This design was run with a modified .lib file in place of the original IHP SG13G2 PDK's. Gate delays, capacitances and power were changed (see the excerpt below), so these are not the results of the original IHP SG13G2. The PDK's .lef, .gds and wire RC files are unchanged.

<file path="src/rtl/mips_cpu_lsu_pkg.sv">
// Shared types and helpers for the MIPS load/store unit.
package mips_cpu_lsu_pkg;

  // Operation codes; bit 3 set marks a store.
  typedef enum logic [3:0] {
    LB  = 4'd0,
    LBU = 4'd1,
    LH  = 4'd2,
    LHU = 4'd3,
    LW  = 4'd4,
    LWL = 4'd5,
    LWR = 4'd6,
    SB  = 4'd8,
    SH  = 4'd9,
    SW  = 4'd10
  } lsu_op_t;

  typedef enum logic [1:0] {
    S_IDLE   = 2'd0,
    S_ACCESS = 2'd1,
    S_WRITE  = 2'd2,
    S_RESP   = 2'd3
  } lsu_state_t;

  function automatic logic is_store(input lsu_op_t op);
    return op[3];
  endfunction

  // Halfword ops need an even offset, word ops a zero offset; byte and
  // unaligned-word ops (LWL/LWR) are always legal.
  function automatic logic is_misaligned(input lsu_op_t op, input logic [1:0] off);
    return (((op == LH) || (op == LHU) || (op == SH)) && off[0]) ||
           (((op == LW) || (op == SW)) && (off != 2'b00));
  endfunction

endpackage

</file>
<file path="src/rtl/mips_cpu_lsu_align.sv">
// Combinational lane logic: load extract/extend/merge and store lane merge.
module mips_cpu_lsu_align
  import mips_cpu_lsu_pkg::*;
(
  input  lsu_op_t     op,
  input  logic [1:0]  off,
  input  logic [31:0] word,
  input  logic [31:0] rt,
  input  logic [31:0] wdata,
  output logic [31:0] load_data,
  output logic [31:0] store_data
);

  logic [4:0]  byte_sh;
  logic [4:0]  half_sh;
  logic [4:0]  left_sh;
  logic [7:0]  byte_v;
  logic [15:0] half_v;
  logic [31:0] lwl_keep;

  // Lane selection; the halfword lane ignores off[0] so odd offsets fall back to the aligned half.
  always_comb begin
    byte_sh    = {off, 3'b000};
    half_sh    = {off[1], 4'b0000};
    left_sh    = {~off, 3'b000};
    byte_v     = 8'(word >> byte_sh);
    half_v     = 16'(word >> half_sh);
    lwl_keep   = ~(32'hFFFF_FFFF << left_sh);
    load_data  = word;
    store_data = wdata;
    case (op)
      LB:      load_data = {{24{byte_v[7]}}, byte_v};
      LBU:     load_data = {24'h0, byte_v};
      LH:      load_data = {{16{half_v[15]}}, half_v};
      LHU:     load_data = {16'h0, half_v};
      LWL:     load_data = (word << left_sh) | (rt & lwl_keep);
      LWR:     load_data = (word >> byte_sh) | (rt & ~(32'hFFFF_FFFF >> byte_sh));
      SB:      store_data = (word & ~(32'h0000_00FF << byte_sh)) |
                            ({24'h0, wdata[7:0]} << byte_sh);
      SH:      store_data = (word & ~(32'h0000_FFFF << half_sh)) |
                            ({16'h0, wdata[15:0]} << half_sh);
      default: begin
        load_data  = word;
        store_data = wdata;
      end
    endcase
  end

endmodule

</file>
<file path="src/rtl/mips_cpu_lsu.sv">
// MIPS load/store unit: turns CPU requests into aligned word accesses,
// read-modify-write for sub-word stores.
// Optional macro MIPS_CPU_LSU_ALIGN_CHECK_EN: misaligned LH/LHU/SH/LW/SW
// skip memory and respond with resp_err=1.
module mips_cpu_lsu
  import mips_cpu_lsu_pkg::*;
#(
  parameter int ADDR_W = 32
) (
  input  logic              clk,
  input  logic              rst_n,
  input  logic              req_valid,
  output logic              req_ready,
  input  logic [3:0]        req_op,
  input  logic [31:0]       req_addr,
  input  logic [31:0]       req_wdata,
  input  logic [31:0]       req_rt,
  output logic              resp_valid,
  output logic [31:0]       resp_rdata,
  output logic              resp_err,
  output logic [ADDR_W-1:0] mem_address,
  output logic              mem_read,
  output logic              mem_write,
  output logic [31:0]       mem_writedata,
  input  logic [31:0]       mem_readdata
);

  lsu_state_t  state_q, state_d;
  lsu_op_t     op_q, op_d;
  logic [31:0] addr_q, addr_d;
  logic [31:0] wdata_q, wdata_d;
  logic [31:0] rt_q, rt_d;
  logic [31:0] word_q, word_d;
  logic [31:0] rdata_q, rdata_d;
  logic        err_q, err_d;
  logic [31:0] align_word;
  logic [31:0] load_data;
  logic [31:0] store_data;
  logic        misalign_hit;

`ifdef MIPS_CPU_LSU_ALIGN_CHECK_EN
  assign misalign_hit = is_misaligned(op_q, addr_q[1:0]);
`else
  assign misalign_hit = 1'b0;
`endif

  assign mem_address = ADDR_W'({addr_q[31:2], 2'b00});
  assign resp_rdata  = rdata_q;
  assign resp_err    = err_q;

  mips_cpu_lsu_align u_align (
    .op         (op_q),
    .off        (addr_q[1:0]),
    .word       (align_word),
    .rt         (rt_q),
    .wdata      (wdata_q),
    .load_data  (load_data),
    .store_data (store_data)
  );

  // Next-state, request capture and memory strobes.
  always_comb begin
    state_d       = state_q;
    op_d          = op_q;
    addr_d        = addr_q;
    wdata_d       = wdata_q;
    rt_d          = rt_q;
    word_d        = word_q;
    rdata_d       = rdata_q;
    err_d         = err_q;
    align_word    = word_q;
    req_ready     = 1'b0;
    resp_valid    = 1'b0;
    mem_read      = 1'b0;
    mem_write     = 1'b0;
    mem_writedata = 32'h0;
    case (state_q)
      S_IDLE: begin
        req_ready = 1'b1;
        if (req_valid) begin
          op_d    = lsu_op_t'(req_op);
          addr_d  = req_addr;
          wdata_d = req_wdata;
          rt_d    = req_rt;
          state_d = S_ACCESS;
        end
      end
      S_ACCESS: begin
        // Loads are formatted straight from the read bus so the result is
        // already registered when resp_valid rises.
        align_word = mem_readdata;
        err_d      = 1'b0;
        state_d    = S_RESP;
        if (misalign_hit) begin
          err_d = 1'b1;
        end else if (op_q == SW) begin
          mem_write     = 1'b1;
          mem_writedata = wdata_q;
        end else if (is_store(op_q)) begin
          mem_read = 1'b1;
          word_d   = mem_readdata;
          state_d  = S_WRITE;
        end else begin
          mem_read = 1'b1;
          word_d   = mem_readdata;
          rdata_d  = load_data;
        end
      end
      S_WRITE: begin
        mem_write     = 1'b1;
        mem_writedata = store_data;
        state_d       = S_RESP;
      end
      S_RESP: begin
        resp_valid = 1'b1;
        state_d    = S_IDLE;
      end
      default: state_d = S_IDLE;
    endcase
  end

  // State and request registers; reset aborts any access in flight.
  always_ff @(posedge clk or negedge rst_n) begin
    if (!rst_n) begin
      state_q <= S_IDLE;
      op_q    <= LB;
      addr_q  <= 32'h0;
      wdata_q <= 32'h0;
      rt_q    <= 32'h0;
      word_q  <= 32'h0;
      rdata_q <= 32'h0;
      err_q   <= 1'b0;
    end else begin
      state_q <= state_d;
      op_q    <= op_d;
      addr_q  <= addr_d;
      wdata_q <= wdata_d;
      rt_q    <= rt_d;
      word_q  <= word_d;
      rdata_q <= rdata_d;
      err_q   <= err_d;
    end
  end

endmodule

</file>
<file path="config.mk">
export PLATFORM = ihp-sg13g2
export DESIGN_NAME = mips_cpu_lsu
export DESIGN_NICKNAME = d
export VERILOG_FILES = /design/src/rtl/mips_cpu_lsu_pkg.sv /design/src/rtl/mips_cpu_lsu_align.sv /design/src/rtl/mips_cpu_lsu.sv
export SDC_FILE = /design/constraint.sdc
export NUM_CORES = 1
export LEC_CHECK = 0
export ABC_AREA = 0
export BUFFER_PORTS_ARGS = -buffer_cell sg13g2_buf_2
export CORE_MARGIN = 25
export CORE_UTILIZATION = 50
export CTS_CLUSTER_DIAMETER = 150
export DETAILED_ROUTE_END_ITERATION = 8
export GPL_ROUTABILITY_DRIVEN = 0
export HOLD_SLACK_MARGIN = 0.02
export LIB_FILES = /design/modified/sg13g2_stdcell_typ_1p20V_25C.lib
export PLACE_DENSITY = 0.75
export SKIP_CTS_REPAIR_TIMING = 1
export SLEW_MARGIN = 40
export SYNTH_ARGS = -nofsm -noshare
export SYNTH_HDL_FRONTEND = slang
export SYNTH_SLANG_ARGS = --single-unit
</file>
<file path="constraint.sdc">
create_clock -name clk -period 1.1 [get_ports clk]
set_input_delay 0.055 -clock clk [delete_from_list [all_inputs] [get_ports clk]]
set_output_delay 0.055 -clock clk [all_outputs]
set_load 0.01 [all_outputs]
</file>
<file path="ihp-sg13g2_excerpts/config.mk">
# Excerpt of ihp-sg13g2/config.mk
# A value set with ?= is a default, which the design's own settings replace.
export DONT_USE_CELLS += \
sg13g2_lgcp_1 \
sg13g2_sighold \
sg13g2_slgcp_1 \
sg13g2_dfrbp_2
export IO_PLACER_V ?= Metal2
export IO_PLACER_H ?= Metal3
export MIN_ROUTING_LAYER    ?= Metal2
export MAX_ROUTING_LAYER    ?= Metal5
</file>
<file path="ihp-sg13g2_excerpts/tech.lef">
# Excerpt of ihp-sg13g2/lef/sg13g2_tech.lef
LAYER Metal1
  TYPE ROUTING ;
  DIRECTION HORIZONTAL ;
  PITCH 0.42 ;
  WIDTH 0.16 ;
END Metal1
LAYER Metal2
  TYPE ROUTING ;
  DIRECTION VERTICAL ;
  PITCH 0.48 ;
  WIDTH 0.20 ;
END Metal2
LAYER Metal3
  TYPE ROUTING ;
  DIRECTION HORIZONTAL ;
  PITCH 0.42 ;
  WIDTH 0.20 ;
END Metal3
LAYER Metal4
  TYPE ROUTING ;
  DIRECTION VERTICAL ;
  PITCH 0.48 ;
  WIDTH 0.20 ;
END Metal4
LAYER Metal5
  TYPE ROUTING ;
  DIRECTION HORIZONTAL ;
  PITCH 0.42 ;
  WIDTH 0.20 ;
END Metal5
# Excerpt of ihp-sg13g2/lef/sg13g2_stdcell.lef
SITE CoreSite
  CLASS CORE ;
  SIZE 0.48 BY 3.78 ;
END CoreSite
</file>
<file path="ihp-sg13g2_excerpts/setRC.tcl">
# Excerpt of ihp-sg13g2/setRC.tcl
# kohm/um and pF/um, for estimates until the routed wires are extracted.
set_layer_rc -layer Metal2 -resistance 2.53519E-03 -capacitance 1.69121E-04
set_layer_rc -layer Metal3 -resistance 1.54329E-03 -capacitance 1.82832E-04
set_layer_rc -layer Metal4 -resistance 6.31424E-04 -capacitance 1.66454E-04
set_layer_rc -layer Metal5 -resistance 6.84051E-04 -capacitance 8.57431E-05
set_wire_rc -signal -resistance 2.07259E-03 -capacitance 1.73072E-04
set_wire_rc -clock -resistance 2.48603E-03 -capacitance 1.44812E-04
</file>
<file path="ihp-sg13g2_excerpts/modified/cells.lib">
/* modified .lib: these are not the original PDK's values */
/* Excerpt of the modified library that the flow read. It holds, for a selection of cell families,
   the type with the most total area after synthesis of the first run. Some cells of the worst setup
   path after synthesis of the first run are included. Some of that path's arcs have their delay
   table, with only the index points near the path's slews and loads. Where several tables fit an
   arc's edges, the slowest sets its delay; tables that set no delay on this path are left out. The
   other tables are samples, cut to their first index points. Everything else is left out. */
/* /design/modified/sg13g2_stdcell_typ_1p20V_25C.lib (modified) */
library (sg13g2_stdcell_typ_1p20V_25C) {
  delay_model : table_lookup;
  capacitive_load_unit (1,pf);
  leakage_power_unit : "1pW";
  time_unit : "1ns";
  voltage_unit : "1V";
  nom_voltage : 1.2;
  power_lut_template (POWER_7x7ds1) {
    variable_1 : input_transition_time;
    variable_2 : total_output_net_capacitance;
  }
  lu_table_template (TIMING_DELAY_7x7ds1) {
    variable_1 : input_net_transition;
    variable_2 : total_output_net_capacitance;
  }
  power_lut_template (passive_POWER_7x1ds1) {
    variable_1 : input_transition_time;
  }
  cell (sg13g2_a221oi_1) {
    area : 14.5152;
    pin (Y) {
      direction : "output";
      function : "!((A1*A2)+(B1*B2)+C1)";
      timing () {
        related_pin : "A2";
        timing_sense : negative_unate;
        timing_type : combinational;
        when : "(A1 * B1 * !B2 * !C1)";
        cell_rise (TIMING_DELAY_7x7ds1) {
          index_1 ("0.0186, 0.0966");
          index_2 ("0.001, 0.0234");
          values ( \
            "0.0877795, 0.235526", \
            "0.110177, 0.258854" \
          );
        }
      }
    }
    pin (A1) {
      direction : "input";
      capacitance : 0.00269956;
      rise_capacitance : 0.00267654;
      fall_capacitance : 0.00272258;
    }
    pin (A2) {
      direction : "input";
      capacitance : 0.00273225;
      rise_capacitance : 0.00277619;
      fall_capacitance : 0.00268831;
    }
    pin (B1) {
      direction : "input";
      capacitance : 0.00266132;
      rise_capacitance : 0.00265375;
      fall_capacitance : 0.00266889;
    }
    pin (B2) {
      direction : "input";
      capacitance : 0.00274874;
      rise_capacitance : 0.00280758;
      fall_capacitance : 0.00268991;
    }
    pin (C1) {
      direction : "input";
      capacitance : 0.00259887;
      rise_capacitance : 0.00266937;
      fall_capacitance : 0.00252837;
    }
  }
  cell (sg13g2_a22oi_1) {
    area : 10.8486;
    cell_leakage_power : 287.451;
    pin (Y) {
      direction : "output";
      function : "!((A1*A2)+(B1*B2))";
      timing () {
        related_pin : "B2";
        timing_sense : negative_unate;
        timing_type : combinational;
        when : "(A1 * !A2)";
        cell_fall (TIMING_DELAY_7x7ds1) {
          index_1 ("0.0186, 0.0966");
          index_2 ("0.001, 0.0234");
          values ( \
            "0.025606, 0.0950959", \
            "0.0442892, 0.12611" \
          );
        }
      }
      internal_power () {
        related_pin : "B2";
        rise_power (POWER_7x7ds1) {
          index_1 ("0.0186, 0.0966, 0.174");
          index_2 ("0.001, 0.0234");
          values ( \
            "0.00239442, 0.00262052", \
            "0.0021494, 0.0024113", \
            "0.00219789, 0.00239334" \
          );
        }
      }
    }
    pin (A1) {
      direction : "input";
      capacitance : 0.00282429;
      rise_capacitance : 0.00280332;
      fall_capacitance : 0.00284525;
    }
    pin (A2) {
      direction : "input";
      capacitance : 0.00281708;
      rise_capacitance : 0.00286382;
      fall_capacitance : 0.00277034;
    }
    pin (B1) {
      direction : "input";
      capacitance : 0.00276446;
      rise_capacitance : 0.0028893;
      fall_capacitance : 0.00263964;
    }
    pin (B2) {
      direction : "input";
      capacitance : 0.002744;
      rise_capacitance : 0.0028017;
      fall_capacitance : 0.00268632;
    }
  }
  cell (sg13g2_and2_1) {
    area : 9.072;
    cell_leakage_power : 166.508;
    pin (X) {
      direction : "output";
      function : "(A*B)";
      timing () {
        related_pin : "A";
        timing_sense : positive_unate;
        timing_type : combinational;
        cell_rise (TIMING_DELAY_7x7ds1) {
          index_1 ("0.0186, 0.0966");
          index_2 ("0.001, 0.0234, 0.039");
          values ( \
            "0.0497231, 0.101311, 0.134089", \
            "0.0738654, 0.126184, 0.158904" \
          );
        }
      }
    }
    pin (A) {
      direction : "input";
      capacitance : 0.00269511;
      rise_capacitance : 0.00269703;
      fall_capacitance : 0.00269318;
    }
    pin (B) {
      direction : "input";
      capacitance : 0.00268829;
      rise_capacitance : 0.00274487;
      fall_capacitance : 0.0026317;
    }
  }
  cell (sg13g2_buf_1) {
    area : 7.2576;
    cell_leakage_power : 105.904;
    pin (X) {
      direction : "output";
      function : "A";
    }
    pin (A) {
      direction : "input";
      capacitance : 0.00219549;
      rise_capacitance : 0.00222395;
      fall_capacitance : 0.00216703;
    }
  }
  cell (sg13g2_buf_2) {
    area : 9.072;
    pin (X) {
      direction : "output";
      function : "A";
      timing () {
        related_pin : "A";
        timing_sense : positive_unate;
        timing_type : combinational;
        cell_rise (TIMING_DELAY_7x7ds1) {
          index_1 ("0.0186, 0.0966");
          index_2 ("0.001, 0.0468, 0.078");
          values ( \
            "0.0347623, 0.0782452, 0.10538", \
            "0.0579752, 0.102128, 0.129233" \
          );
        }
      }
    }
    pin (A) {
      direction : "input";
      capacitance : 0.00254068;
      rise_capacitance : 0.00258311;
      fall_capacitance : 0.00249825;
    }
  }
  cell (sg13g2_dfrbpq_1) {
    area : 48.9888;
    cell_leakage_power : 597.304;
    pin (Q) {
      direction : "output";
      function : "IQ";
      timing () {
        related_pin : "CLK";
        timing_sense : non_unate;
        timing_type : rising_edge;
        cell_rise (TIMING_DELAY_7x7ds1) {
          index_1 ("0.0186, 0.0966, 0.174");
          index_2 ("0.001, 0.0234, 0.039");
          values ( \
            "0.12505, 0.177245, 0.211898", \
            "0.155106, 0.207762, 0.242507", \
            "0.175642, 0.2282, 0.262937" \
          );
        }
      }
    }
    pin (CLK) {
      direction : "input";
      capacitance : 0.00288047;
      rise_capacitance : 0.00308812;
      fall_capacitance : 0.0026382;
      internal_power () {
        rise_power (passive_POWER_7x1ds1) {
          index_1 ("0.0186, 0.0966");
          values ( \
            "0.0124829, 0.0120464" \
          );
        }
      }
    }
    pin (D) {
      direction : "input";
      capacitance : 0.0014764;
      rise_capacitance : 0.00146591;
      fall_capacitance : 0.00148691;
    }
    pin (RESET_B) {
      direction : "input";
      capacitance : 0.00529013;
      rise_capacitance : 0.00530045;
      fall_capacitance : 0.00528152;
    }
    ff (IQ,IQN) {
      clear : "RESET_B'";
      clocked_on : "CLK";
      next_state : "D";
    }
  }
  cell (sg13g2_inv_1) {
    area : 5.4432;
    cell_leakage_power : 74.3438;
    pin (Y) {
      direction : "output";
      function : "!(A)";
      timing () {
        related_pin : "A";
        timing_sense : negative_unate;
        timing_type : combinational;
        cell_rise (TIMING_DELAY_7x7ds1) {
          index_1 ("0.0186, 0.0966");
          index_2 ("0.001, 0.0234");
          values ( \
            "0.0111049, 0.0458443", \
            "0.02151, 0.0687847" \
          );
        }
      }
    }
    pin (A) {
      direction : "input";
      capacitance : 0.0025807;
      rise_capacitance : 0.00262728;
      fall_capacitance : 0.00253414;
    }
  }
  cell (sg13g2_mux2_1) {
    area : 18.144;
    cell_leakage_power : 268.51;
    pin (X) {
      direction : "output";
      function : "(!S*A0)+(S*A1)";
      timing () {
        related_pin : "S";
        timing_sense : negative_unate;
        timing_type : combinational;
        when : "(A0 * !A1)";
        cell_fall (TIMING_DELAY_7x7ds1) {
          index_1 ("0.0186, 0.0966, 0.174");
          index_2 ("0.001, 0.0234");
          values ( \
            "0.0776199, 0.114623", \
            "0.0963155, 0.133278", \
            "0.108229, 0.145126" \
          );
        }
      }
      internal_power () {
        related_pin : "S";
        rise_power (POWER_7x7ds1) {
          index_1 ("0.0186, 0.0966, 0.174");
          index_2 ("0.001, 0.0234");
          values ( \
            "0.0116183, 0.0121054", \
            "0.0115014, 0.0119638", \
            "0.0114614, 0.0118333" \
          );
        }
      }
    }
    pin (A0) {
      direction : "input";
      capacitance : 0.00311422;
      rise_capacitance : 0.00316177;
      fall_capacitance : 0.00306665;
    }
    pin (A1) {
      direction : "input";
      capacitance : 0.00323076;
      rise_capacitance : 0.00327813;
      fall_capacitance : 0.0031834;
    }
    pin (S) {
      direction : "input";
      capacitance : 0.00565635;
      rise_capacitance : 0.00570818;
      fall_capacitance : 0.00560451;
    }
  }
  cell (sg13g2_nand2_1) {
    area : 7.2576;
    cell_leakage_power : 165.741;
    pin (Y) {
      direction : "output";
      function : "!(A*B)";
    }
    pin (A) {
      direction : "input";
      capacitance : 0.0024819;
      rise_capacitance : 0.00251777;
      fall_capacitance : 0.00244603;
    }
    pin (B) {
      direction : "input";
      capacitance : 0.00256118;
      rise_capacitance : 0.00266259;
      fall_capacitance : 0.00245977;
    }
  }
  cell (sg13g2_nand2b_1) {
    area : 9.072;
    pin (Y) {
      direction : "output";
      function : "!(!A_N*B)";
      timing () {
        related_pin : "A_N";
        timing_sense : positive_unate;
        timing_type : combinational;
        cell_rise (TIMING_DELAY_7x7ds1) {
          index_1 ("0.0186, 0.0966, 0.174");
          index_2 ("0.001, 0.0234");
          values ( \
            "0.0328166, 0.0740647", \
            "0.0538279, 0.0954356", \
            "0.0670793, 0.109067" \
          );
        }
      }
    }
    pin (A_N) {
      direction : "input";
      capacitance : 0.00192827;
      rise_capacitance : 0.00195401;
      fall_capacitance : 0.00190254;
    }
    pin (B) {
      direction : "input";
      capacitance : 0.00260182;
      rise_capacitance : 0.00270359;
      fall_capacitance : 0.00250005;
    }
  }
  cell (sg13g2_nor2_1) {
    area : 7.2576;
    cell_leakage_power : 97.0205;
    pin (Y) {
      direction : "output";
      function : "!(A+B)";
      timing () {
        related_pin : "A";
        timing_sense : negative_unate;
        timing_type : combinational;
        cell_rise (TIMING_DELAY_7x7ds1) {
          index_1 ("0.0186, 0.0966, 0.174");
          index_2 ("0.001, 0.0234, 0.039");
          values ( \
            "0.0314609, 0.129688, 0.197022", \
            "0.049208, 0.15303, 0.220591", \
            "0.058851, 0.173397, 0.241819" \
          );
        }
      }
    }
    pin (A) {
      direction : "input";
      capacitance : 0.00258458;
      rise_capacitance : 0.00256035;
      fall_capacitance : 0.0026088;
    }
    pin (B) {
      direction : "input";
      capacitance : 0.0024812;
      rise_capacitance : 0.00254385;
      fall_capacitance : 0.00241854;
    }
  }
  cell (sg13g2_o21ai_1) {
    area : 9.072;
    cell_leakage_power : 252.014;
    pin (Y) {
      direction : "output";
      function : "!((A1+A2)*B1)";
      timing () {
        related_pin : "A1";
        timing_sense : negative_unate;
        timing_type : combinational;
        cell_rise (TIMING_DELAY_7x7ds1) {
          index_1 ("0.0186, 0.0966, 0.174");
          index_2 ("0.001, 0.0234");
          values ( \
            "0.0568153, 0.190083", \
            "0.0810461, 0.217627", \
            "0.0968014, 0.2412" \
          );
        }
      }
    }
    pin (A1) {
      direction : "input";
      capacitance : 0.00411329;
      rise_capacitance : 0.0042263;
      fall_capacitance : 0.00400028;
    }
    pin (A2) {
      direction : "input";
      capacitance : 0.00407553;
      rise_capacitance : 0.0043036;
      fall_capacitance : 0.00384747;
    }
    pin (B1) {
      direction : "input";
      capacitance : 0.00391575;
      rise_capacitance : 0.00402554;
      fall_capacitance : 0.00380596;
    }
  }
  cell (sg13g2_or2_1) {
    area : 9.072;
    cell_leakage_power : 135.576;
    pin (X) {
      direction : "output";
      function : "(A+B)";
      timing () {
        related_pin : "A";
        timing_sense : positive_unate;
        timing_type : combinational;
        cell_rise (TIMING_DELAY_7x7ds1) {
          index_1 ("0.0186, 0.0966");
          index_2 ("0.001, 0.0234, 0.039");
          values ( \
            "0.0400204, 0.0868621, 0.1177", \
            "0.0664066, 0.11362, 0.144495" \
          );
        }
      }
    }
    pin (A) {
      direction : "input";
      capacitance : 0.00227125;
      rise_capacitance : 0.00226256;
      fall_capacitance : 0.00227993;
    }
    pin (B) {
      direction : "input";
      capacitance : 0.00211335;
      rise_capacitance : 0.00216104;
      fall_capacitance : 0.00206565;
    }
  }
  cell (sg13g2_tielo) {
    area : 7.2576;
    cell_leakage_power : 104.126;
    pin (L_LO) {
      direction : "output";
      function : "0";
    }
  }
}
</file>
The following results are with the modified .lib, not the original.
# Yosys cells after proc, flatten, opt, wreduce, memory -nomap -nowiden
# Index checks and enable logic that the tools add are counted.
# Widths: inputs -> output; s select.
# word_totals
register_bits	166
latchBits	0
ram_bits	0
rom_bits	0
in_bits	135
output_inout_bits	101
word_cells	63
memories	0
# classes
n_addsub	0
multipliers	0
div	0
order_cmp	0
eq_ne	12
n_shift	9
muxes	15
n_bitwise	15
n_reduce_logical	5
# op_table
op	n
$pmux 32 s6	1
$and 32x32->32	4
$not 32->32	4
$or 32x32->32	4
$pmux 32 s2	2
$mux 32	2
$shl 16x5->32	1
$shl 16x5->32 const A	1
$shl 32x5->32	1
$shl 32x5->32 const A	1
$shl 8x5->32	1
$shl 8x5->32 const A	1
$shr 32x5->16	1
$shr 32x5->32	1
$shr 32x5->32 const A	1
$eq 4x4->1 const B	3
$eq 4x2->1 const B	2
$eq 4x3->1 const B	2
$pmux 2 s4	1
$mux 1	7
$eq 2x2->1 const B	2
$eq 4x1->1 const B	1
$logic_not 4->1	1
$reduce_and 2->1	2
8 further kinds	9

# Depth between registers and ports, before layout
# Gate-level depths: netlist of the first run.
# depth
depth_word	6
depth_mapped	10
mapped_depth_nobuf	6

# Hierarchy
# Synthesis of the first run repeated with hierarchy kept, for this count alone.
# unflattened
hier_cells	889
area_unflattened_um2	17968.2
# modules_own_cells
mod	n_inst	cells_per_inst	area_per_inst_um2	seq_area_each_um2
mips_cpu_lsu	1	511	13346.7	8132.1
mips_cpu_lsu_align	1	378	4621.5	0.0

# Worst setup path before layout of the first run
# No wires, ideal clock.
# synth_timing
path_kind	flip-flop to flip-flop
startpoint	register state_q[1]
endpoint	register rdata_q[23], in the netlist resp_rdata[23]
setup_time_ns	0.099
t_arrival_ns	0.736
required_time_ns	1.001
slack_ns	0.265
stages_incl_launch_ff	9
path_buffers	2
period_less_slack_ns	0.835
cell_sequence	dfrbpq_1 > nand2b_1 > buf_2 > buf_2 > mux2_1 > mux2_1 > mux2_1 > a221oi_1 > a22oi_1
# synth_via
elab_chain_cells	5
word_cells_on_any_way	9
classes_between	eq/ne: 1; shift: 3; mux: 2; bitwise: 2; reduce/logical: 1
# synth_rtl
element	line_no	text
start, declared	mips_cpu_lsu.sv:28	lsu_state_t state_q, state_d;
start signal, assigned	mips_cpu_lsu.sv:134	state_q <= state_d;
$eq 2x1->1 *	mips_cpu_lsu.sv:77	case (state_q)
$mux 32	mips_cpu_lsu.sv:77	
$shr 32x5->32 / $shl 32x5->32 (equally long branches)	mips_cpu_lsu_align.sv:26, mips_cpu_lsu_align.sv:36	
$or 32x32->32, on equally long branches	mips_cpu_lsu_align.sv:37, mips_cpu_lsu_align.sv:36	
$pmux 32 s6	mips_cpu_lsu_align.sv:31	case (op)
end signal, assigned	mips_cpu_lsu.sv:140	rdata_q <= rdata_d;
end, declared	mips_cpu_lsu.sv:34	logic [31:0] rdata_q, rdata_d;
# Mark *: on every way between the ends. The rest lies on a longest branch, timed or not.
# A chain may end at the register's enable or synchronous reset.

# Worst setup path after layout of the first run
# layout_timing
startpoint	register state_q[1]
endpoint	output mem_writedata[16]
# layout_via
elab_chain_cells	6
word_cells_on_any_way	9
classes_between	eq/ne: 2; mux: 3; bitwise: 4
# layout_rtl
element	line_no	text
$eq 2x1->1	mips_cpu_lsu.sv:77	
$mux 32	mips_cpu_lsu.sv:77	
$and 32x32->32, on equally long branches	mips_cpu_lsu_align.sv:40, mips_cpu_lsu_align.sv:38	
$or 32x32->32, on equally long branches	mips_cpu_lsu_align.sv:40, mips_cpu_lsu_align.sv:38	
$pmux 32 s2	mips_cpu_lsu_align.sv:31	
$pmux 32 s2 *	mips_cpu_lsu.sv:77	
end, declared	mips_cpu_lsu.sv:24	output logic [31:0] mem_writedata,
# Marks and branches as above.

# Use of the excerpt's cells after synthesis of the first run
# synth_cell_usage
lib_cell	n	area_um2
dfrbpq_1	166	8132.1
mux2_1	192	3483.6
a22oi_1	87	943.8
buf_1	72	522.5
o21ai_1	43	390.1
a221oi_1	25	362.9
nand2_1	50	362.9
inv_1	52	283.0
and2_1	22	199.6
buf_2	22	199.6
nor2_1	26	188.7
nand2b_1	18	163.3
or2_1	1	9.1
tielo	1	7.3
other types (19)	115	1277.3
all cells	892	16525.9

# Slew, load and delay along the worst setup path after synthesis of the first run
# No wires, ideal clock.
# synth_path_start
path_kind	flip-flop to flip-flop
launch_clock_arrival_ns	0.0000
# synth_path_arcs
lib_cell	pins	edge_in_out	input_transition_ns	fanout	output_load_pF	arc_delay_ns
dfrbpq_1	CLK to Q	rise to rise	0.0000	6	0.0150	0.1505
nand2b_1	A_N to Y	rise to rise	0.0568	1	0.0026	0.0460
buf_2	A to X	rise to rise	0.0191	7	0.0349	0.0671
buf_2	A to X	rise to rise	0.0502	10	0.0571	0.0969
mux2_1	S to X	rise to fall	0.0775	5	0.0143	0.1138
mux2_1	A1 to X	fall to fall	0.0376	1	0.0032	0.0627
mux2_1	A1 to X	fall to fall	0.0202	1	0.0027	0.0578
a221oi_1	A2 to Y	fall to rise	0.0193	1	0.0028	0.0999
a22oi_1	B2 to Y	rise to fall	0.0780	1	0.0015	0.0415
# synth_path_end
t_arrival_ns	0.7362
required_time_ns	1.0015
slack_ns	0.2652

The following results are with the modified .lib, not the original.
==> results of run 1 <==
==> area by class of cell <==
type	count	area [um2]	share of cell area
Timing Repair Buffer	523	5554	0.2426
Multi-Input combinational cell	572	7339	0.3206
Inverter	54	297.6	0.01300
Sequential cell	166	8139	0.3556
Clock inverter	6	32.66	0.001427
Clock buffer	49	1504	0.06572
Tie cell	3	21.77	0.0009512
==> per-stage QoR <==
step,utilization,std cells,hold WS (ns),worst slack [ns]
2_1_floorplan,-,894,0.1326,0.2652
3_3_place_gp,0.5876,1159,0.1731,0.1353
4_1_cts,0.6354,1214,-0.06248,-0.1185
5_1_grt,0.7119,1373,0.1649,-0.08791
6_report,0.7119,1373,0.1843,-0.01029
3_5_place_dp,0.5876,1159,0.1738,0.1095
==> critical path: stages (launching register included) <==
cell,delay [ns]
dfrbpq_2,0.15
nand2b_2,0.10
nor3_1,0.13
nor2_2,0.08
nor2_2,0.12
buf_2,0.10
a22oi_1,0.08
inv_1,0.03
buf_2,0.05
==> report_power, final <==
| group | internal, W | switching (W) |
|---|---|---|
| combinational | 0.00739 | 0.00700 |
| sequential | 0.0141 | 0.00156 |
| clock | 0.00478 | 0.00203 |
==> sequential cells by signal, summed over array words and instances (netlist names) <==
| register | count |
|---|---|
| op_q | 4 |
| rt_q | 32 |
| state_q | 2 |
| wdata_q | 32 |
| resp_rdata | 32 |
| addr_q | 32 |
| word_q | 32 |
==> cell usage in the layout (no fill, tap or decap), types with 6 or more instances in the layout <==
cell type / synthesis / routed
buf_8: 1 / 37
nor2_1: 26 / 25
o21ai_1: 43 / 43
dlygate4sd3_1: 0 / 134
dfrbpq_1: 166 / 162
nor3_1: 12 / 12
buf_1: 72 / 131
nand2_1: 50 / 49
mux2_1: 192 / 183
nand2b_1: 18 / 15
a22oi_1: 87 / 87
a221oi_1: 25 / 25
buf_2: 22 / 251
inv_1: 52 / 58
mux2_2: 0 / 9
nand3_1: 7 / 7
a21oi_1: 35 / 34
nand4_1: 8 / 8
nor2_2: 7 / 8
buf_16: 0 / 16
and4_1: 6 / 6
nor2b_1: 16 / 15
and2_1: 22 / 21
==> routing by layer <==
layer / part of all wire / wire, um / track usage
Metal5: 0.0022 / 110 / 0
Metal4: 0.066 / 3292 / 0.006087
Metal3: 0.45 / 22340 / 0.1812
Metal2: 0.49 / 24280 / 0.2453
==> kinds of logic (layout without fill, tap and decap cells) <==
kind of cell	after synthesis	after routing	share of synthesized area
buffers and inverters	153	632	0.06664
DFF	166	166	0.4921
muxes	194	194	0.2154
other	1	3	0.0004392
and+or+nand+nor	183	183	0.09925
AOI/OAI and AO/OA	195	195	0.1262
==> path summary, 6_finish.rpt <==
| kind | from | endpoint | slack, ns | cells after the start |
|---|---|---|---|---|
| max in group asynchronous | rst_n | resp_rdata[21]$_DFFE_PN0P_ | 0.45 | 5 |
| worst max-delay path | state_q[1]$_DFFE_PN0P_ | mem_writedata[16] | -0.01 | 8 |
| min in group asynchronous | rst_n | addr_q[3]$_DFFE_PN0P_ | 0.23 | 2 |
| worst min-delay path | req_wdata[15] | wdata_q[15]$_DFFE_PN0P_ | 0.18 | 3 |
| worst max register to register | state_q[1]$_DFFE_PN0P_ | resp_rdata[23]$_DFFE_PN0P_ | 0.10 | 8 |
| worst min register to register | resp_rdata[1]$_DFFE_PN0P_ | resp_rdata[1]$_DFFE_PN0P_ | 0.21 | 2 |
==> flow_summary.json, run 1 <==
{
  "antenna_found_initial": 0,
  "yosysMostFrequentCell": "mux2_1",
  "p_leak_nw": 1222,
  "yosysWarnings": 1,
  "crit_required_ns": 1.04,
  "hold_viol": 0,
  "initial_utilization": 0.5141,
  "crit_path_end_kind": "output port",
  "drc": 0,
  "slew_headroom": 0.9143,
  "synthTopCellsByCount": "mux2_1 (192), dfrbpq_1 (166), a22oi_1 (87)",
  "placed_cell_area_mm2": 0.01889,
  "fin_worst_skew_ns": 0.006429,
  "ys_types": 33,
  "syn2layout_area_growth_pct": 38.47,
  "synthesis.area_mm2": 0.01653,
  "rows": 47,
  "setup_tns_ns": -0.01370,
  "die_w_um": 231.8,
  "grt_start_max_net_pins": 17,
  "synth_top_cell_by_area": "dfrbpq_1",
  "ys_ff_latch": 166,
  "clk_transition_reported_paths_ns": 0.02,
  "core_mm2": 0.03215,
  "cts_buffers": 49,
  "drv_fanout": 1,
  "cts-root-buf": "buf_8",
  "die_area_mm2": 0.05374,
  "numPortBuffers": 232,
  "grt_usage": 0.1065,
  "final_antenna_net_count": 0,
  "cp-start-kind": "flip-flop",
  "max_freq_ghz": 0.9007,
  "slew_viol_final": 0,
  "taps": 0,
  "ir_drop_uv": 20250,
  "yosysSeqAreaShare": 0.4921,
  "vias_per_cell": 6.667,
  "synth_top_area_frac": 0.4921,
  "ys.flop_type": "dfrbpq_1",
  "grt_first_pass_wirelength_um": 64170,
  "status": "finished with violations",
  "period_minus_slack_ns": 1.110,
  "hpwl_um": 36420,
  "cap_violations": 0,
  "vias": 9154,
  "cts_tree": "done",
  "nNetsFinal": 1504,
  "cp_max_fo": 8,
  "drtIter0Drc": 850,
  "fin_area_mm2": 0.02289,
  "overflow": 0,
  "drive_above_1_share": 0.2535,
  "min_path_type": "input port to flip-flop",
  "power_density_mw_per_mm2": 1610,
  "synthCells": 892,
  "timing.final.ws_setup_ns": -0.01029,
  "worst_pin_slew_ns": 0.2150,
  "path_class": "flip-flop to output port",
  "clockBufferDepth": 3,
  "failed_checks": "fanout limit, setup timing",
  "fin_total_pwr_w": 0.03684,
  "dieHeight_um": 231.8,
  "wire_per_inst_um": 36.43,
  "wirelength_um": 50020,
  "boundaryPins": 236,
  "rsz0062_at_grt": "true",
  "drt_first_pass_iters": 5,
  "cts.sinks": 166,
  "htree_levels": 5,
  "finalCritPeriodShare": 1.009,
  "fillers": 1333,
  "setup_viol": 3,
  "syn_avg_cell_area_um2": 18.53,
  "insertion_delay_ns": 0.21,
  "ys_top_cells_by_area": "dfrbpq_1 (49%), mux2_1 (21%), a22oi_1 (5.7%)",
  "arrival_ns": 1.06,
  "diodes": 0,
  "grt_pass1_vias": 8458
}
Note: power is estimated with default switching activity, not from simulation.
==> inputs of run 2 (changes only) <==
CORE_UTILIZATION = 55   (was 50)
PLACE_DENSITY = 0.81   (was 0.75)
The following results are with the modified .lib, not the original.
==> run 2 against run 1 <==
Compared with the run above: the run still ends with fanout limit, setup timing unresolved; sequential power hardly changed; maximum frequency is 1.1% lower; non-clock buffer count is 6 higher; flip-flop and latch count stayed put; clock power is 0.6% higher; die area is 7.2% lower; setup slack worse by 0.012 ns; sequential share of layout area is 0.28 points lower; worst hold slack hardly changed; largest cell class unchanged; largest power group unchanged.
==> flow_summary.json, run 2 (synthesis gave the netlist of run 1 again) <==
{
  "insertion_delay_ns": 0.22,
  "finalCritPeriodShare": 1.021,
  "grt_first_pass_wirelength_um": 64320,
  "cts_tree": "done",
  "cts.sinks": 166,
  "vias": 9710,
  "cp_slowest_cell": "dfrbpq_2",
  "mostFrequentLayoutCells": "buf_2 (259), mux2_1 (180), dfrbpq_1 (160)",
  "clockBufferDepth": 3,
  "nNetsFinal": 1510,
  "wire_per_inst_um": 38.69,
  "initial_utilization": 0.5623,
  "die_area_mm2": 0.04989,
  "boundaryPins": 236,
  "slew_viol_final": 0,
  "numPortBuffers": 232,
  "worst_pin_slew_ns": 0.4375,
  "wl_metal4_um": 5973,
  "die_w_um": 223.4,
  "dieHeight_um": 223.4,
  "layout_commonest_cell": "buf_2",
  "syn2layout_area_growth_pct": 39.65,
  "drv_fanout": 1,
  "grt_start_max_net_pins": 17,
  "rsz0062_at_grt": "true",
  "path_class": "flip-flop to output port",
  "final_antenna_net_count": 0,
  "diodes": 0,
  "cts-root-buf": "buf_8",
  "hold_viol": 0,
  "placed_cell_area_mm2": 0.01885,
  "htree_levels": 5,
  "cp_max_fo": 5,
  "grt_pass1_vias": 8288,
  "rows": 45,
  "drt-metal2-wl_um": 24940,
  "cap_violations": 0,
  "power_density_mw_per_mm2": 1627,
  "overflow": 0,
  "max_freq_ghz": 0.8907,
  "fin_worst_skew_ns": 0.008627,
  "core_mm2": 0.02939,
  "drtIter0Drc": 962,
  "wirelength_um": 53350,
  "ir_drop_uv": 40750,
  "cts_buffers": 49,
  "vias_per_cell": 7.041,
  "crit_path_cell_trace": "nand2b_2 > or2_2 > nor3_2 > buf_2 > a22oi_1 > o21ai_1 > and2_1 > buf_2",
  "crit_required_ns": 1.04,
  "p_leak_nw": 935.5,
  "cpMostUsedCell": "buf_2",
  "taps": 0,
  "min_path_type": "input port to flip-flop",
  "failed_checks": "fanout limit, setup timing",
  "hpwl_um": 35870,
  "slew_headroom": 0.8255,
  "grt_usage": 0.1142,
  "crit_path_end_kind": "output port",
  "drive_above_1_share": 0.2748,
  "dr_wl_metal3_um": 22100,
  "setup_viol": 1,
  "fillers": 988,
  "antenna_found_initial": 0,
  "slowest_delay_ns": 0.15,
  "period_minus_slack_ns": 1.123,
  "drc": 0,
  "clk_transition_reported_paths_ns": 0.02,
  "dp_slack_ns": 0.08573,
  "timing.final.ws_setup_ns": -0.02266,
  "arrival_ns": 1.07,
  "fin_area_mm2": 0.02308,
  "cp-start-kind": "flip-flop",
  "crit_buf_inv": 2,
  "path_delay_family": "simple AND/OR/NAND/NOR gates",
  "status": "finished with violations",
  "drt_first_pass_iters": 5
}
==> run 2: layout make-up <==
| type | count | area (um2) | area share |
|---|---|---|---|
| inverters | 54 | 299.4 | 0.01297 |
| clock inverters | 6 | 32.66 | 0.001415 |
| repair buffers | 529 | 5685 | 0.2463 |
| clock buffers | 49 | 1504 | 0.06516 |
| flip-flops and latches | 166 | 8143 | 0.3528 |
| multi-input cells | 572 | 7397 | 0.3205 |
| tie cells | 3 | 21.77 | 0.0009432 |
==> run 2: through the flow <==
step | cells | hold WS, ns | total power [W] | util | TNS [ns]
after floorplan | 894 | 0.1326 | 0.02423 | - | 0
after global placement | 1149 | 0.1732 | 0.02846 | 0.6410 | 0
after detailed placement | 1150 | 0.1736 | 0.02873 | 0.6413 | 0
after CTS | 1205 | -0.05785 | 0.03557 | 0.6936 | -1.279
after global routing | 1379 | 0.1681 | 0.03884 | 0.7853 | -0.3875
final | 1379 | 0.1840 | 0.03756 | 0.7853 | -0.02266
==> run 2: worst min-delay path, cell delays in order <==
cell,delay (ns)
dlygate4sd3_1,0.21
buf_2,0.04
mux2_1,0.04
==> run 2: path summary, 6_finish.rpt <==
check | cells past startpoint | endpoint | from | slack, ns
setup / recovery | 8 | mem_writedata[14] | op_q[2]$_DFFE_PN0P_ | -0.02
hold / removal | 3 | rt_q[17]$_DFFE_PN0P_ | req_rt[17] | 0.18
setup reg to reg | 9 | resp_rdata[29]$_DFFE_PN0P_ | state_q[1]$_DFFE_PN0P_ | 0.06
max in group asynchronous | 5 | wdata_q[7]$_DFFE_PN0P_ | rst_n | 0.44
hold reg to reg | 2 | resp_rdata[4]$_DFFE_PN0P_ | resp_rdata[4]$_DFFE_PN0P_ | 0.21
min in group asynchronous | 2 | wdata_q[10]$_DFFE_PN0P_ | rst_n | 0.26
==> run 2: report_power, final <==
part | switching, W | internal [W] | total, W
logic | 0.00728 | 0.00763 | 0.0149
registers | 0.00171 | 0.0141 | 0.0158
clock network | 0.00207 | 0.00479 | 0.00686
total | 0.0111 | 0.0265 | 0.0376
==> run 2: layer usage <==
layer | track usage | vias to the layer above | share of wire
Metal5 | 0 | - | 0.0063
Metal1 | - | 4289 | -
Metal4 | 0.005509 | 44 | 0.11
Metal2 | 0.2763 | 4533 | 0.47
Metal3 | 0.1849 | 844 | 0.41
==> inputs of run 3 (changes only) <==
CORE_UTILIZATION = 35   (was 55)
PLACE_DENSITY = 0.55   (was 0.81)
The following results are with the modified .lib, not the original.
==> run 3 against run 2 <==
Compared with the run above: the flow finishes with violations (fanout limit); setup slack improved by 0.069 ns; clock power barely moved; largest cell class unchanged; routed wire length fell by 6.7%; flip-flop and latch count did not move.
==> flow_summary.json, run 3 (synthesis gave the netlist of run 1 again) <==
{
  "status": "finished with violations",
  "failed_checks": "fanout limit",
  "max_freq_ghz": 0.9494,
  "path_class": "flip-flop to output port",
  "initial_utilization": 0.3544,
  "core_mm2": 0.04664,
  "overflow": 0,
  "hold_path_depth": 3,
  "holdWs_ns": 0.03925,
  "layout_commonest_cell": "buf_2",
  "fin_cells": 1359,
  "slew_headroom": 0.8711,
  "min_to": "state_q[0]$_DFFE_PN0P_",
  "reg2reg_slack_ns": 0.12,
  "period_minus_slack_ns": 1.053,
  "placed_cell_area_mm2": 0.01889,
  "syn2layout_area_growth_pct": 38.13,
  "grt_pass1_vias": 8503,
  "drt_first_pass_iters": 5,
  "boundaryPins": 236,
  "grt_first_pass_wirelength_um": 67640,
  "vias": 8473,
  "cap_violations": 0,
  "wirelength_um": 49760,
  "grt_start_max_net_pins": 17,
  "fillers": 2639,
  "cts-root-buf": "buf_8",
  "cts_buffers": 49,
  "die_area_mm2": 0.07146,
  "dieHeight_um": 267.3,
  "insertion_delay_ns": 0.21,
  "clockBufferDepth": 3,
  "rsz0062_at_grt": "true",
  "nNetsFinal": 1490,
  "reg2reg_depth": 8,
  "cts_tree": "done",
  "diodes": 0,
  "worst_pin_slew_ns": 0.3232,
  "fin_area_mm2": 0.02283,
  "hold_start": "req_valid",
  "hpwl_um": 38960,
  "finalCritPeriodShare": 0.9575,
  "setup_tns_ns": 0,
  "cts.sinks": 166,
  "dp_cells": 1158,
  "r2r_end": "resp_rdata[20]$_DFFE_PN0P_",
  "dr_wl_metal3_um": 24060,
  "drv_fanout": 1,
  "fin_worst_skew_ns": 0.01145,
  "drc": 0,
  "slew_viol_final": 0,
  "dr.max_layer_used": "Metal5",
  "cp-start-kind": "flip-flop",
  "cp_max_fo": 6,
  "timing.rr.start": "op_q[0]$_DFFE_PN0P_",
  "arrival_ns": 1.00,
  "die_w_um": 267.3,
  "hold_viol": 0,
  "drtIter0Drc": 539,
  "p_leak_nw": 2792,
  "setup_viol": 0,
  "rows": 57,
  "vias_per_cell": 6.235,
  "mostFrequentLayoutCells": "buf_2 (253), mux2_1 (183), dfrbpq_1 (159)",
  "taps": 0,
  "wire_per_inst_um": 36.62,
  "power_density_mw_per_mm2": 1607,
  "drive_above_1_share": 0.2642,
  "min_path_type": "input port to flip-flop",
  "crit_required_ns": 1.04,
  "final_antenna_net_count": 0,
  "ir_drop_uv": 15870,
  "drt-metal2-wl_um": 23310,
  "fin_total_pwr_w": 0.03670,
  "htree_levels": 5,
  "numPortBuffers": 232,
  "clk_transition_reported_paths_ns": 0.02,
  "crit_path_end_kind": "output port",
  "wl_metal4_um": 2142,
  "grt_usage": 0.08598,
  "antenna_found_initial": 0
}
-- run 3: cell types whose count changed in the layout (fill, tap and decap cells not counted), moves of 3 or more --
| cell | change |
|---|---|
| buf_1 | -12 |
| buf_2 | -6 |
| buf_4 | +3 |
| buf_8 | -3 |
| mux2_1 | +3 |
| mux2_2 | -3 |
| nor2b_1 | +5 |
| nor2b_2 | -5 |
-- run 3: worst max path at each step --
stage | to | start | slack, ns
finish | mem_writedata[28] | state_q[1]$_DFFE_PN0P_ | 0.05
global route | mem_writedata[14] | op_q[3]$_DFFE_PN0P_ | -0.01
CTS | mem_writedata[12] | state_q[1]$_DFFE_PN0P_ | -0.08
detailed placement | resp_rdata[13]$_DFFE_PN0P_ | state_q[1]$_DFFE_PN0P_ | 0.07
global placement | resp_rdata[13]$_DFFE_PN0P_ | state_q[1]$_DFFE_PN0P_ | 0.10
floorplan | resp_rdata[23]$_DFFE_PN0P_ | state_q[1]$_DFFE_PN0P_ | 0.27
-- run 3: cell type report --
| cell class | instances | area (um2) | share of cell area |
|---|---|---|---|
| multi-input combinational | 572 | 7348 | 0.3218 |
| inverter | 54 | 297.6 | 0.01303 |
| clock buffer | 49 | 1504 | 0.06588 |
| timing repair buffer | 509 | 5483 | 0.2401 |
| sequential | 166 | 8145 | 0.3567 |
| clock inverter | 6 | 32.66 | 0.001430 |
| tie | 3 | 21.77 | 0.0009536 |
-- run 3: worst max-delay path, stage by stage (launching register included) --
cell and delay [ns]:
dfrbpq_2 0.16, nand2b_2 0.06, buf_2 0.08, buf_4 0.08, mux2_2 0.11, nor2b_1 0.06, a221oi_1 0.10, o21ai_1 0.09
buf_2 0.06
-- run 3: through the flow --
step | utilization | setup slack [ns]
final | 0.4895 | 0.04676
after global routing | 0.4895 | -0.01185
after CTS | 0.4380 | -0.08187
after detailed placement | 0.4051 | 0.07367
after global placement | 0.4051 | 0.1049
after floorplan | - | 0.2652
-- run 3: layer usage --
layer,global-route usage,vias to the layer above
Metal5,0.002002,-
Metal4,0.001548,22
Metal3,0.1537,282
Metal2,0.1895,3928
Metal1,-,4241
-- run 3: where the power goes --
| group | total [W] | internal [W] | switching (W) |
|---|---|---|---|
| clock network | 0.00684 | 0.00479 | 0.00205 |
| logic | 0.0142 | 0.00739 | 0.00685 |
| registers | 0.0156 | 0.0141 | 0.00153 |
